### src/rtl/gray_pkg.sv
// Shared types and Gray-code helpers for the Gray count receive path.
// Functions work on a fixed wide vector; callers zero-extend and truncate.
package gray_pkg;

  localparam int GW = 32;
  localparam int PW = 6;

  typedef enum logic [1:0] {
    WARMUP,
    PRIME,
    TRACK
  } gsd_state_t;

  function automatic logic [GW-1:0] gray2bin(
    input logic [GW-1:0] g
  );
    logic [GW-1:0] b;
    b[GW-1] = g[GW-1];
    for (int i = GW - 2; i >= 0; i--) begin
      b[i] = b[i+1] ^ g[i];
    end
    return b;
  endfunction

  function automatic logic [GW-1:0] bin2gray(
    input logic [GW-1:0] b
  );
    return b ^ (b >> 1);
  endfunction

  function automatic logic [PW-1:0] popcount(
    input logic [GW-1:0] v
  );
    logic [PW-1:0] c;
    c = '0;
    for (int i = 0; i < GW; i++) begin
      c = c + PW'(v[i]);
    end
    return c;
  endfunction

endpackage

### src/rtl/sync_chain.sv
// Multi-flop synchronizer for a bus that changes at most one bit at a time.
// Reusable on any CDC path that carries Gray-coded data.
module sync_chain #(
  parameter int N           = 4,
  parameter int SYNC_STAGES = 2
) (
  input  logic         i_clk,
  input  logic         i_reset_n,
  input  logic [N-1:0] i_d,
  output logic [N-1:0] o_q
);

  logic [N-1:0] r_sync [SYNC_STAGES];

  always_ff @(posedge i_clk or negedge i_reset_n) begin
    if (!i_reset_n) begin
      for (int i = 0; i < SYNC_STAGES; i++) begin
        r_sync[i] <= '0;
      end
    end else begin
      r_sync[0] <= i_d;
      for (int i = 1; i < SYNC_STAGES; i++) begin
        r_sync[i] <= r_sync[i-1];
      end
    end
  end

  assign o_q = r_sync[SYNC_STAGES-1];

endmodule

### src/rtl/gray_sync_decoder.sv
// Receive side of a Gray counter CDC: synchronize, decode to binary,
// report per-cycle progress and flag illegal multi-bit Gray changes.
module gray_sync_decoder #(
  parameter int N           = 4,
  parameter int SYNC_STAGES = 2,
  parameter int ERR_W       = 8
) (
  input  logic             i_clk,
  input  logic             i_reset_n,
  input  logic [N-1:0]     i_gray_async,
  input  logic             i_clear,
  output logic             o_valid,
  output logic [N-1:0]     o_binary,
  output logic [N-1:0]     o_delta,
  output logic             o_step,
  output logic             o_glitch,
  output logic [ERR_W-1:0] o_err_count
);

  import gray_pkg::*;

  localparam int CW = $clog2(SYNC_STAGES + 1);
  localparam logic [CW-1:0] WU_LAST = CW'(SYNC_STAGES - 1);
  localparam logic [ERR_W-1:0] ERR_MAX = {ERR_W{1'b1}};

  gsd_state_t r_state;
  gsd_state_t w_state_nx;

  logic [CW-1:0]    r_wu_cnt;
  logic [N-1:0]     r_g_prev;
  logic             r_valid;
  logic [N-1:0]     r_binary;
  logic [N-1:0]     r_delta;
  logic             r_step;
  logic             r_glitch;
  logic [ERR_W-1:0] r_err;

  logic [CW-1:0]    w_wu_cnt_nx;
  logic [N-1:0]     w_g_prev_nx;
  logic             w_valid_nx;
  logic [N-1:0]     w_binary_nx;
  logic [N-1:0]     w_delta_nx;
  logic             w_step_nx;
  logic             w_glitch_nx;
  logic [ERR_W-1:0] w_err_nx;

  logic [N-1:0] w_g_cur;
  logic [N-1:0] w_bin_cur;
  logic [N-1:0] w_delta;
  logic         w_glitch;

  sync_chain #(
    .N          (N),
    .SYNC_STAGES(SYNC_STAGES)
  ) u_sync (
    .i_clk    (i_clk),
    .i_reset_n(i_reset_n),
    .i_d      (i_gray_async),
    .o_q      (w_g_cur)
  );

  assign w_bin_cur = N'(gray2bin(GW'(w_g_cur)));
  assign w_delta   = w_bin_cur - r_binary;
  assign w_glitch  =
    popcount(GW'(w_g_cur ^ r_g_prev)) > PW'(1);

  always_ff @(posedge i_clk or negedge i_reset_n) begin
    if (!i_reset_n) begin
      r_state <= WARMUP;
    end else begin
      r_state <= w_state_nx;
    end
  end

  always_comb begin
    w_state_nx = r_state;
    unique case (r_state)
      WARMUP: begin
        if (r_wu_cnt == WU_LAST) begin
          w_state_nx = PRIME;
        end
      end
      PRIME:   w_state_nx = TRACK;
      TRACK:   w_state_nx = TRACK;
      default: w_state_nx = WARMUP;
    endcase
  end

  // Clear is applied before a same-cycle glitch so the new event survives.
  always_comb begin
    w_wu_cnt_nx = r_wu_cnt;
    w_g_prev_nx = r_g_prev;
    w_valid_nx  = r_valid;
    w_binary_nx = r_binary;
    w_delta_nx  = r_delta;
    w_step_nx   = 1'b0;
    w_glitch_nx = r_glitch;
    w_err_nx    = r_err;
    unique case (r_state)
      WARMUP: begin
        w_wu_cnt_nx = r_wu_cnt + CW'(1);
      end
      PRIME: begin
        w_valid_nx  = 1'b1;
        w_binary_nx = w_bin_cur;
        w_delta_nx  = '0;
        w_g_prev_nx = w_g_cur;
      end
      TRACK: begin
        w_binary_nx = w_bin_cur;
        w_delta_nx  = w_delta;
        w_step_nx   = (w_delta == N'(1));
        w_g_prev_nx = w_g_cur;
        if (i_clear) begin
          w_glitch_nx = 1'b0;
          w_err_nx    = '0;
        end
        if (w_glitch) begin
          w_glitch_nx = 1'b1;
          if (w_err_nx != ERR_MAX) begin
            w_err_nx = w_err_nx + ERR_W'(1);
          end
        end
      end
      default: begin
        w_wu_cnt_nx = '0;
      end
    endcase
  end

  always_ff @(posedge i_clk or negedge i_reset_n) begin
    if (!i_reset_n) begin
      r_wu_cnt <= '0;
      r_g_prev <= '0;
      r_valid  <= 1'b0;
      r_binary <= '0;
      r_delta  <= '0;
      r_step   <= 1'b0;
      r_glitch <= 1'b0;
      r_err    <= '0;
    end else begin
      r_wu_cnt <= w_wu_cnt_nx;
      r_g_prev <= w_g_prev_nx;
      r_valid  <= w_valid_nx;
      r_binary <= w_binary_nx;
      r_delta  <= w_delta_nx;
      r_step   <= w_step_nx;
      r_glitch <= w_glitch_nx;
      r_err    <= w_err_nx;
    end
  end

  assign o_valid     = r_valid;
  assign o_binary    = r_binary;
  assign o_delta     = r_delta;
  assign o_step      = r_step;
  assign o_glitch    = r_glitch;
  assign o_err_count = r_err;

endmodule

### config.mk
export PLATFORM = ihp-sg13g2
export DESIGN_NAME = gray_sync_decoder
export DESIGN_NICKNAME = d
export VERILOG_FILES = /design/src/rtl/gray_pkg.sv /design/src/rtl/sync_chain.sv /design/src/rtl/gray_sync_decoder.sv
export SDC_FILE = /design/constraint.sdc
export NUM_CORES = 1
export LEC_CHECK = 0
export BUFFER_PORTS_ARGS = -buffer_cell sg13g2_buf_2
export CORE_ASPECT_RATIO = 0.7
export CORE_UTILIZATION = 51
export CTS_CLUSTER_DIAMETER = 30
export DETAILED_ROUTE_END_ITERATION = 10
export GPL_ROUTABILITY_DRIVEN = 0
export PLACE_DENSITY = 0.77
export SYNTH_ARGS = -nofsm -noshare
export SYNTH_HDL_FRONTEND = slang
export SYNTH_SLANG_ARGS = --single-unit
### constraint.sdc
create_clock -name i_clk -period 1.4 [get_ports i_clk]
set_clock_uncertainty 0.2 [all_clocks]
set_input_delay 0.28 -clock i_clk [delete_from_list [all_inputs] [get_ports i_clk]]
set_output_delay 0.28 -clock i_clk [all_outputs]
set_load 0.02 [all_outputs]
==> impl_results.md, run 1 <==
- Slowest CP cell: dfrbpq_2
- Yosys warning count: 1
- Post-DRT Antenna Nets: 0
- Final Slew Violations: 0
- Vias: 1,526
- Max H-tree Level: 3
- Failing checks: negative hold slack, negative setup slack
- Fin crit period: 1.432 ns
- Worst R2R Start: u_sync.o_q[3]
- Mux cell area share after synthesis: 0.03878
- Die Footprint: 0.01348 mm2
- Cell mode on critical path: a221oi_1
- Post-layout instance area: 0.004044 mm2
- Max Cap Viol: 0
- Dpl cells: 237
- Cells after synthesis: 186
- TritonCTS clock tree: built
- CP max stage delay: 0.21 ns
- Max rail drop VDD: 3257 uV
- Post-synthesis compound-gate area fraction: 0.1125
- WL Metal4: 76 um
- Total Power: 2.401 mW
- FF-to-FF path depth: 8
- # diodes: 0
- Synth Net Count: 193
- # Taps: 0
- Metal2 WL: 3.125 mm
- Worst hold path depth: 0
- Switching pwr: 517.8 uW
- Share of cells above drive strength 1: 0.2360
- Sw Share: 0.2157
- Synth cell types: 28
- PnR worst setup slack: -0.03188 ns
- Reg-to-reg slack, setup: -0.03 ns
- Comb pwr share: 0.192
- Clock sinks: 34
- Classification of the worst-slack hold path: reg -> reg
- Final-stage net count: 270
- Wire per inst: 21.39 um
- Buf+Inv Stages, Crit Path: 2
- Startpoint Class: flip-flop
- Ports: 26
- Critical hold path startpoint: u_sync.r_sync[7]
- Detailed-route wire length: 5.712 mm
- TritonCTS Buffers: 9
- Root buffer cell: buf_4
- Relative slew slack: 0.9022
- Endpoint, Worst Hold: u_sync.o_q[3]
- LEAKAGE: 163.6 nW
- Max Clk Rate: 698.4 MHz
- Crit. End Element: flip-flop
- Status: finished with violations
- I/O Buffers: 25
- Global Route Usage Sum: 0.06227
- Largest net degree at the start of global routing: 9
- Total gr overflow: 0
- Xor/xnor share of the synthesized area: 0.05680
- Syn Area/Cell: 17.86 um2
- Vias in the first global route: 1,589
- Critical path data required time: 1.29 ns
- Final Core Density: 0.6556
- WS Path Type: reg -> reg
- Max-fanout violation count: 0
- Crit Path Max Fanout: 5
- Post-Layout Cell Count: 267
- Pint: 1.883 mW
- Arrival time at the worst endpoint: 1.32 ns
- DRC viols: 0
- Final Hold Viols: 1
- PwrDens: 593.6 mW/mm2
- Register area share after synthesis: 0.5014
- DR vias/cell: 5.715
- Die height: 102.5 um
- Most common library cell in the layout ignoring fill and taps: buf_1
- Seq pwr share: 0.608
- Clk network pwr share: 0.200
- Worst skew pair latency: 0.22 ns
- DR WL Metal3: 2.511 mm
- CP cell instances: buf_1, nor2b_1, mux2_1, a221oi_1, a221oi_1, buf_2, a21o_1, nand3_1
- Initial Util: 0.5385
- RSZ-0062 raised after global routing: true
- Initial antenna violation count: 0
- Core Area: 0.006169 mm2
- Die Wd: 131.5 um
- Placed cell areas: 0.003647 mm2
- Simple-gate share of the synthesized area: 0.2064
- Clock Pin Slew Worst Setup and Hold Paths: 0.04 ns
- Period utilization: 1.023
- Synth Register Bits: 34
- Worst hold slack: -0.001502 ns
- Commonest cells after routing, fill and taps aside: buf_1 (35), buf_2 (34), dfrbpq_1 (28)
- Post-route setup TNS: -0.06352 ns
- First-pass GRT wire length: 9.345 mm
- Dpl hpwl: 4.158 mm
- Row count: 17
- Iter 0 DRT Violations: 43
- Deepest clock path buffer count: 2
- Delay-heaviest family, CP: compound AO/OA/AOI/OAI gates
- Synthesized cell area: 0.003322 mm2
- TritonRoute pass-1 iters: 4
- Main combinational cell family by area after synthesis: simple AND/OR/NAND/NOR gates
- Actual slew at the worst max-slew pin: 0.2452 ns
- Layout area overhead: 21.74%
- Dpl ws: -0.01700 ns
- Reg-to-Reg End: o_delta[3]
- Final setup viols: 2
-- power groups by stage --
stage	sequential, mW	combinational [mW]	clock (mW)
2_1_floorplan	1.50	0.244	0
3_3_place_gp	1.47	0.395	0
3_5_place_dp	1.47	0.404	0
4_1_cts	1.46	0.422	0.493
5_1_grt	1.47	0.503	0.545
6_report	1.46	0.461	0.479
-- logic make-up (layout without fill, tap and decap cells) --
| group | count (synthesis) | in the layout |
|---|---|---|
| AO/OA/AOI/OAI | 38 | 38 |
| XOR/XNOR | 13 | 13 |
| buffers and inverters | 21 | 102 |
| flip-flops | 34 | 34 |
| multiplexers | 7 | 7 |
| AND/OR/NAND/NOR | 73 | 73 |
-- timing repair --
action / in CTS / in global routing
endpoints found under the hold margin: 6 / 0
gates resized for setup: 3 / 14
endpoints found under the setup margin: 7 / 14
hold buffers: 6 / 0
pin swaps: 7 / 13
setup buffers: 1 / 8
gates cloned: 0 / 0
-- synthesized netlist by cell type, drive strengths merged --
cell / number / area share
a21o: 1 / 0.0038
a21oi: 15 / 0.041
a221oi: 4 / 0.017
a22oi: 2 / 0.0065
and2: 4 / 0.011
and3: 5 / 0.019
and4: 3 / 0.013
buf: 13 / 0.071
dfrbpq: 34 / 0.50
inv: 8 / 0.013
mux2: 7 / 0.039
nand2: 12 / 0.026
nand2b: 8 / 0.022
nand3: 10 / 0.027
nand3b: 3 / 0.011
nand4: 3 / 0.0098
nor2: 9 / 0.020
nor2b: 7 / 0.020
nor3: 9 / 0.027
o21ai: 16 / 0.044
xnor2: 7 / 0.031
xor2: 6 / 0.026
-- final cells by class --
type	instances	area, um2
Clock buffer	9	130.6
Multi-Input combinational cell	131	1415
Inverter	8	43.55
Clock inverter	6	32.66
Timing Repair Buffer	79	745.7
Fill cell	287	2125
Sequential cell	34	1677
-- state kept, by name (all words and copies together) (netlist names) --
name and cells:
r_g_prev 4, u_sync.o_q 4, o_err_count 8, u_sync.r_sync 4, r_wu_cnt 2, o_glitch 1
o_delta 4, o_step 1, o_valid 1, r_state 2, o_binary 3
-- how the worst max path moves through the flow --
stage / to / slack (ns) / start / cells past startpoint
3_3_place_gp: o_delta[3] / 0.009 / u_sync.o_q[1] / 8
2_1_floorplan: o_step / -0.003 / u_sync.o_q[3] / 7
3_5_place_dp: o_err_count[4] / -0.02 / u_sync.o_q[2] / 7
6_report: o_delta[3] / -0.03 / u_sync.o_q[3] / 8
5_1_grt: o_delta[3] / -0.11 / u_sync.o_q[3] / 8
4_1_cts: o_delta[3] / 0.0002 / u_sync.o_q[1] / 8
-- per-layer routing --
layer / GRT usage / vias up / part of all wire
Metal4: 0.0003512 / 0 / 0.013
Metal3: 0.1031 / 22 / 0.44
Metal5: 0 / - / 0
Metal2: 0.1517 / 672 / 0.55
Metal1: - / 832 / -
(Power assumes the default switching activity.)
==> inputs of run 2 (changes only) <==
--- a/config.mk
+++ b/config.mk
@@ -5,6 +5,7 @@
 export SDC_FILE = /design/constraint.sdc
 export NUM_CORES = 1
 export LEC_CHECK = 0
+export ABC_CLOCK_PERIOD_IN_PS = 1400
 export BUFFER_PORTS_ARGS = -buffer_cell sg13g2_buf_2
 export CORE_ASPECT_RATIO = 0.7
 export CORE_UTILIZATION = 51
@@ -12,6 +13,8 @@
 export DETAILED_ROUTE_END_ITERATION = 10
 export GPL_ROUTABILITY_DRIVEN = 0
 export PLACE_DENSITY = 0.77
+export SKIP_LAST_GASP = 1
 export SYNTH_ARGS = -nofsm -noshare
 export SYNTH_HDL_FRONTEND = slang
+export SYNTH_HIERARCHICAL = 1
 export SYNTH_SLANG_ARGS = --single-unit
==> run 2 against run 1 <==
The flow finishes with violations (negative setup slack). Sequential share of layout area shrank 1.3 points. Global-route usage down 0.23 points. Via count is 7.0% higher. Area after synthesis decreased by 0.38%. Power is 0.78% lower. Final cell count rose by 7.9%. Die area shrank 0.27%. Non-clock buffer count up 14. Combinational power about the same. Setup slack got worse by 0.078 ns. Clock power is essentially flat. Largest power group unchanged.
==> impl_results.md, run 2 <==
- Max Clk Rate: 662.3 MHz (-5.2%)
- Cells after synthesis: 194 (+4.3%)
- Most common library cell in the layout ignoring fill and taps: buf_1
- Clock Pin Slew Worst Setup and Hold Paths: 0.04 ns (about the same)
- Actual slew at the worst max-slew pin: 0.2321 ns (-0.01316 ns)
- Fin crit period: 1.510 ns (+0.07793 ns)
- Iter 0 DRT Violations: 69 (+60%)
- Post-synthesis compound-gate area fraction: 0.1299 (+0.01745)
- Register area share after synthesis: 0.5033 (+0.001913)
- Max-fanout violation count: 0 (unchanged)
- WL Metal4: 162 um (+110%)
- Ys flop type: dfrbpq_1
- Xor/xnor share of the synthesized area: 0.06140 (+0.004603)
- Critical path data required time: 1.31 ns (+0.02 ns)
- Mux cell area share after synthesis: 0.02741 (-0.01137)
- TritonRoute pass-1 iters: 4 (unchanged)
- TritonCTS clock tree: built
- Dpl ws: -0.1129 ns (-0.09585 ns)
- # Taps: 0 (unchanged)
- Crit Path Max Fanout: 4 (-1)
- Top-area cell type share of the netlist area: 0.5033 (+0.001913)
- Vias in the first global route: 1,646 (+3.6%)
- Final Slew Violations: 0 (unchanged)
- Synth Net Count: 201 (+4.1%)
- Vias: 1,633 (+7.0%)
- Yosys warning count: 4 (+3)
- Detailed-route wire length: 5.847 mm (+2.4%)
- Final Hold Viols: 0 (-1)
- Total gr overflow: 0 (unchanged)
- Global Route Usage Sum: 0.06002 (-0.002259)
- Synthesized cell area: 0.003309 mm2 (-0.38%)
- WS Path Type: reg -> reg
- Max reg flops: 8 (unchanged)
- Crit. End Element: flip-flop
- Wire per inst: 20.30 um (-5.1%)
- Period utilization: 1.078 (+0.05566)
- Die Wd: 131.3 um (-0.14%)
- Deepest clock path buffer count: 2 (unchanged)
- Synth Register Bits: 34 (unchanged)
- Simple-gate share of the synthesized area: 0.2072 (+0.0007876)
- Share of cells above drive strength 1: 0.2292 (-0.006788)
- # diodes: 0 (unchanged)
- Arrival time at the worst endpoint: 1.42 ns (+0.10 ns)
- Initial antenna violation count: 0 (unchanged)
- Syn Area/Cell: 17.06 um2 (-4.5%)
- Clock sinks: 34 (unchanged)
- Worst skew pair latency: 0.22 ns (about the same)
- Max Cap Viol: 0 (unchanged)
- Metal2 WL: 3.125 mm (unchanged)
- Top-count cell post-synth: dfrbpq_1
- Root buffer cell: buf_4
- Status: finished with violations
- DR WL Metal3: 2.559 mm (+1.9%)
- DR vias/cell: 5.670 (-0.79%)
- Largest net degree at the start of global routing: 9 (unchanged)
- Final-stage net count: 291 (+7.8%)
- Final Core Density: 0.6782 (+0.02265)
- Die Footprint: 0.01344 mm2 (-0.27%)
- Commonest cells after routing, fill and taps aside: buf_1 (44), buf_2 (40), dfrbpq_1 (27)
- Row count: 17 (unchanged)
- Initial Util: 0.5365 (-0.002059)
- Post-route setup TNS: -0.5920 ns (-0.5285 ns)
- Layout area overhead: 26.43%
- Dominant cell type by area after synthesis: dfrbpq_1
- Synth cell types: 25 (-11%)
- Dpl hpwl: 4.290 mm (+3.2%)
- Total Power: 2.382 mW (-0.78%)
- Ports: 26 (unchanged)
- DRC viols: 0 (unchanged)
- PnR worst setup slack: -0.1098 ns (-0.07793 ns)
- Max H-tree Level: 3 (unchanged)
- LEAKAGE: 154.7 nW (-5.4%)
- TritonCTS Buffers: 9 (unchanged)
- Classification of the worst-slack hold path: reg -> reg
- Failing checks: negative setup slack
- Relative slew slack: 0.9074 (+0.005250)
- First-pass GRT wire length: 9.280 mm (-0.70%)
- Die height: 102.4 um (-0.13%)
- Reg-to-reg slack, setup: -0.11 ns (-0.08 ns)
- Max rail drop VDD: 6187 uV (+90%)
- RSZ-0062 raised after global routing: true
- Core Area: 0.006169 mm2 (unchanged)
- Post-DRT Antenna Nets: 0 (unchanged)
- Top cells by count, synth: dfrbpq_1 (34), o21ai_1 (18), nand2_1 (13), nor2_1 (13)
- I/O Buffers: 25 (unchanged)
- Ranking of synthesized cells by area: dfrbpq_1 (50%), o21ai_1 (4.9%), a221oi_1 (3.5%), xnor2_1 (3.5%), a21oi_1 (3.0%)
- PwrDens: 569.2 mW/mm2 (-4.1%)
- Main combinational cell family by area after synthesis: simple AND/OR/NAND/NOR gates
- Startpoint Class: flip-flop
- Final setup viols: 10 (+8)
run 2: worst paths after layout:
kind	startpoint	end	cells past startpoint
worst min-delay path	u_sync/r_sync[6]	u_sync/o_q[2]	0
min in group asynchronous	i_reset_n	o_err_count[3]	1
worst max-delay path	u_sync/o_q[3]	o_err_count[4]	9
worst max register to register	u_sync/o_q[3]	o_err_count[4]	9
worst min register to register	u_sync/r_sync[6]	u_sync/o_q[2]	0
max in group asynchronous	i_reset_n	u_sync/r_sync[6]	3
run 2: kinds of logic (layout without fill, tap and decap cells):
logic type / Yosys count / in the layout
XOR/XNOR: 14 / 14
AND/OR/NAND/NOR: 75 / 75
multiplexers: 5 / 5
AO/OA/AOI/OAI: 41 / 41
flip-flops: 34 / 34
buffers and inverters: 25 / 119
run 2: critical path, cell delays in order (launching register included):
cell	delay [ns]
dfrbpq_2	0.21
xor2_1	0.16
buf_1	0.11
nor3_2	0.04
a221oi_1	0.13
buf_1	0.12
buf_2	0.10
and2_1	0.13
a221oi_1	0.09
a21o_1	0.12
run 2: stage by stage:
stage	instance area, um2	std cells	hold slack, ns
3_3_place_gp	3710	250	-0.01612
5_1_grt	4184	288	0.005323
4_1_cts	4077	275	0.003413
3_5_place_dp	3710	250	-0.01578
2_1_floorplan	3320	194	-0.01642
6_report	4184	288	0.0006636
run 2: layout make-up:
cell class / instances / area, um2
Timing Repair Buffer: 93 / 841.9
Fill cell: 285 / 1985
Clock inverter: 6 / 32.66
Sequential cell: 34 / 1678
Inverter: 11 / 59.88
Multi-Input combinational cell: 135 / 1441
Clock buffer: 9 / 130.6
run 2: repair_timing:
action                                  4_1_cts  5_1_grt
gates resized for setup                      17        9
hold buffers                                  6        0
endpoints found under the setup margin        8       12
pin swaps                                    11       13
hold endpoints to repair                      6        0
setup buffers                                 4       14
run 2: power breakdown:
part,switching [mW],internal [mW]
combinational,0.237,0.220
sequential,0.0437,1.40
clock,0.229,0.248
run 2: metal layers:
| metal | share of wire | GRT usage |
|---|---|---|
| Metal4 | 0.028 | 0 |
| Metal3 | 0.44 | 0.09890 |
| Metal5 | 0 | 0 |
| Metal2 | 0.53 | 0.1472 |
==> inputs of run 3 (changes only) <==
--- a/config.mk
+++ b/config.mk
@@ -8,11 +8,11 @@
 export ABC_CLOCK_PERIOD_IN_PS = 1400
 export BUFFER_PORTS_ARGS = -buffer_cell sg13g2_buf_2
 export CORE_ASPECT_RATIO = 0.7
-export CORE_UTILIZATION = 51
+export CORE_UTILIZATION = 23
 export CTS_CLUSTER_DIAMETER = 30
 export DETAILED_ROUTE_END_ITERATION = 10
 export GPL_ROUTABILITY_DRIVEN = 0
-export PLACE_DENSITY = 0.77
+export PLACE_DENSITY = 0.41
 export SKIP_LAST_GASP = 1
 export SYNTH_ARGS = -nofsm -noshare
 export SYNTH_HDL_FRONTEND = slang
==> run 3 against run 2 <==
The flow finishes with violations (negative hold slack, negative setup slack). Final cell count decreased by 0.69%. Flip-flop and latch count unchanged. Combinational power up 2%. First-iteration DRC count increased by 20%. Critical path depth shrank 1. Via count is 3.9% lower. Sequential share of layout area decreased by 1.1 points. Register-to-register slack improved by 0.05 ns. Count of clock-buffer cells in the layout stayed put. Utilization decreased by 37 points. Wire length rose by 8.2%. Largest power group unchanged. Highest routed layer unchanged.
==> impl_results.md, run 3 (synthesis results as in run 2) <==
- Final Hold Viols: 1 (+1)
- Post-DRT Antenna Nets: 0 (unchanged)
- Vias: 1,570 (-3.9%)
- GRT Metal3 Usage: 0.07434 (-0.02456)
- Crit path from: u_sync/o_q[2]
- Worst hold slack: -0.0004390 ns (-0.001103 ns)
- Initial antenna violation count: 0 (unchanged)
- # Taps: 0 (unchanged)
- Max Cap Viol: 0 (unchanged)
- Core Area: 0.01406 mm2 (+130%)
- Worst skew pair latency: 0.17 ns (-0.05 ns)
- Failing checks: negative hold slack, negative setup slack
- Iter 0 DRT Violations: 83 (+20%)
- TritonCTS Buffers: 9 (unchanged)
- Final-stage net count: 289 (-0.69%)
- Ports: 26 (unchanged)
- Deepest clock path buffer count: 2 (unchanged)
- Largest net degree at the start of global routing: 9 (unchanged)
- Period utilization: 1.041 (-0.03708)
- Clock sinks: 34 (unchanged)
- Final setup viols: 9 (-1)
- DR vias/cell: 5.490 (-3.2%)
- Startpoint Class: flip-flop
- WL Metal4: 24 um (-85%)
- DR WL Metal3: 3.322 mm (+30%)
- Reg-to-Reg End: o_err_count[5]
- WS Path Type: reg -> reg
- Vias in the first global route: 1,739 (+5.7%)
- Global Route Usage Sum: 0.03887 (-0.02115)
- PnR worst setup slack: -0.05789 ns (+0.05192 ns)
- Wire per inst: 22.11 um (+8.9%)
- Placed cell areas: 0.003830 mm2 (+3.2%)
- Max H-tree Level: 3 (unchanged)
- I/O Buffers: 25 (unchanged)
- Metal2 usage: 0.08126 (-0.06591)
- DRC viols: 0 (unchanged)
- GR Layer Usage Metal4: 0 (unchanged)
- LEAKAGE: 628.3 nW (+310%)
- Critical hold path startpoint: u_sync/r_sync[6]
- Fill cells: 974 (+240%)
- Dpl ws: -0.09399 ns (+0.01887 ns)
- Layout area overhead: 29.66%
- Crit. End Element: flip-flop
- FF-to-FF path depth: 8 (-1)
- Die Footprint: 0.02414 mm2 (+80%)
- Metal2 WL: 2.977 mm (-4.7%)
- Critical path data required time: 1.24 ns (-0.07 ns)
- Die Wd: 178.4 um (+36%)
- Detailed-route wire length: 6.324 mm (+8.2%)
- Total Power: 2.693 mW (+13%)
- Classification of the worst-slack hold path: reg -> reg
- Most common library cell in the layout ignoring fill and taps: buf_1
- Arrival time at the worst endpoint: 1.30 ns (-0.12 ns)
- Clock Pin Slew Worst Setup and Hold Paths: 0.03 ns (about the same)
- Row count: 26 (+9)
- Status: finished with violations
- Final Slew Violations: 0 (unchanged)
- Share of cells above drive strength 1: 0.2098 (-0.01938)
- # diodes: 0 (unchanged)
- Dpl hpwl: 4.886 mm (+14%)
- Max-fanout violation count: 0 (unchanged)
- Die height: 135.4 um (+32%)
- Max reg flops: 8 (unchanged)
- Initial Util: 0.2354 (-0.3011)
- Post-layout instance area: 0.004291 mm2 (+2.6%)
- Actual slew at the worst max-slew pin: 0.2235 ns (-0.008563 ns)
- Fin crit period: 1.458 ns (-0.05192 ns)
- GRT Max-Usage Layer: Metal2
- Root buffer cell: buf_8
- Setup crit end: o_err_count[5]
- Crit Path Max Fanout: 5 (+1)
- Total gr overflow: 0 (unchanged)
- PwrDens: 627.6 mW/mm2 (+10%)
- Reg-to-reg slack, setup: -0.06 ns (+0.05 ns)
- RSZ-0062 raised after global routing: true
- Relative slew slack: 0.9109 (+0.003415)
- First-pass GRT wire length: 10.28 mm (+11%)
- Max rail drop VDD: 5788 uV (-6.4%)
- Worst R2R Start: u_sync/o_q[2]
- TritonCTS clock tree: built
- Commonest cells after routing, fill and taps aside: buf_1 (42), buf_2 (36), dfrbpq_1 (30)
- Max Clk Rate: 685.9 MHz (+3.6%)
- TritonRoute pass-1 iters: 4 (unchanged)
run 3: changes by cell type in the layout (fill, tap and decap cells not counted), moves of 2 or more:
| cell | change |
|---|---|
| buf_8 | +14 |
| buf_4 | -9 |
| buf_2 | -4 |
| dfrbpq_1 | +3 |
| dfrbpq_2 | -3 |
| a21oi_1 | +2 |
| a21oi_2 | -2 |
| buf_1 | -2 |
run 3: metrics by stage:
step / TNS [ns] / utilization / std cells
finish: -0.2505 / 0.3052 / 286
global route: -1.437 / 0.3052 / 286
CTS: -0.1915 / 0.3019 / 283
detailed placement: -0.3125 / 0.2725 / 259
global placement: -0.2191 / 0.2725 / 259
floorplan: -0.7225 / - / 194
run 3: layout make-up:
type,instances,area (um2),area share
clock buffers,9,212.3,0.04947
inverters,11,59.88,0.01395
multi-input cells,135,1421,0.3311
flip-flops and latches,34,1673,0.3899
clock inverters,6,32.66,0.007611
repair buffers,91,892.7,0.2080
run 3: critical path, cell delays in order (launching register included):
cell,delay [ns]
dfrbpq_2,0.20
buf_1,0.07
xnor2_1,0.11
nor2b_1,0.09
a221oi_1,0.18
and3_2,0.22
buf_8,0.09
and3_1,0.11
a221oi_1,0.06
run 3: layer usage:
| metal | vias to the layer above | part of all wire |
|---|---|---|
| Metal1 | 872 | - |
| Metal2 | 690 | 0.47 |
| Metal4 | 0 | 0.0038 |
| Metal3 | 8 | 0.53 |
| Metal5 | - | 0 |
run 3: how the worst min path moves through the flow:
stage | endpoint | slack, ns | cells after the start
6_report | u_sync/o_q[2] | -0.0004 | 0
5_1_grt | u_sync/r_sync[4] | 0.001 | 1
4_1_cts | u_sync/r_sync[4] | 0.004 | 1
3_5_place_dp | u_sync/o_q[1] | -0.01 | 0
3_3_place_gp | u_sync/o_q[3] | -0.01 | 0
2_1_floorplan | u_sync/o_q[0] | -0.02 | 0
run 3: where the power goes:
part | switching [mW] | internal (mW)
clock network | 0.290 | 0.484
registers | 0.0466 | 1.41
logic | 0.228 | 0.239
run 3: repair_timing:
| action | 4_1_cts | 5_1_grt |
|---|---|---|
| hold endpoints to repair | 5 | 0 |
| setup buffers | 4 | 4 |
| hold buffers | 5 | 0 |
| gates resized for setup | 11 | 5 |
| setup endpoints to repair | 10 | 15 |
| pin swaps | 9 | 8 |
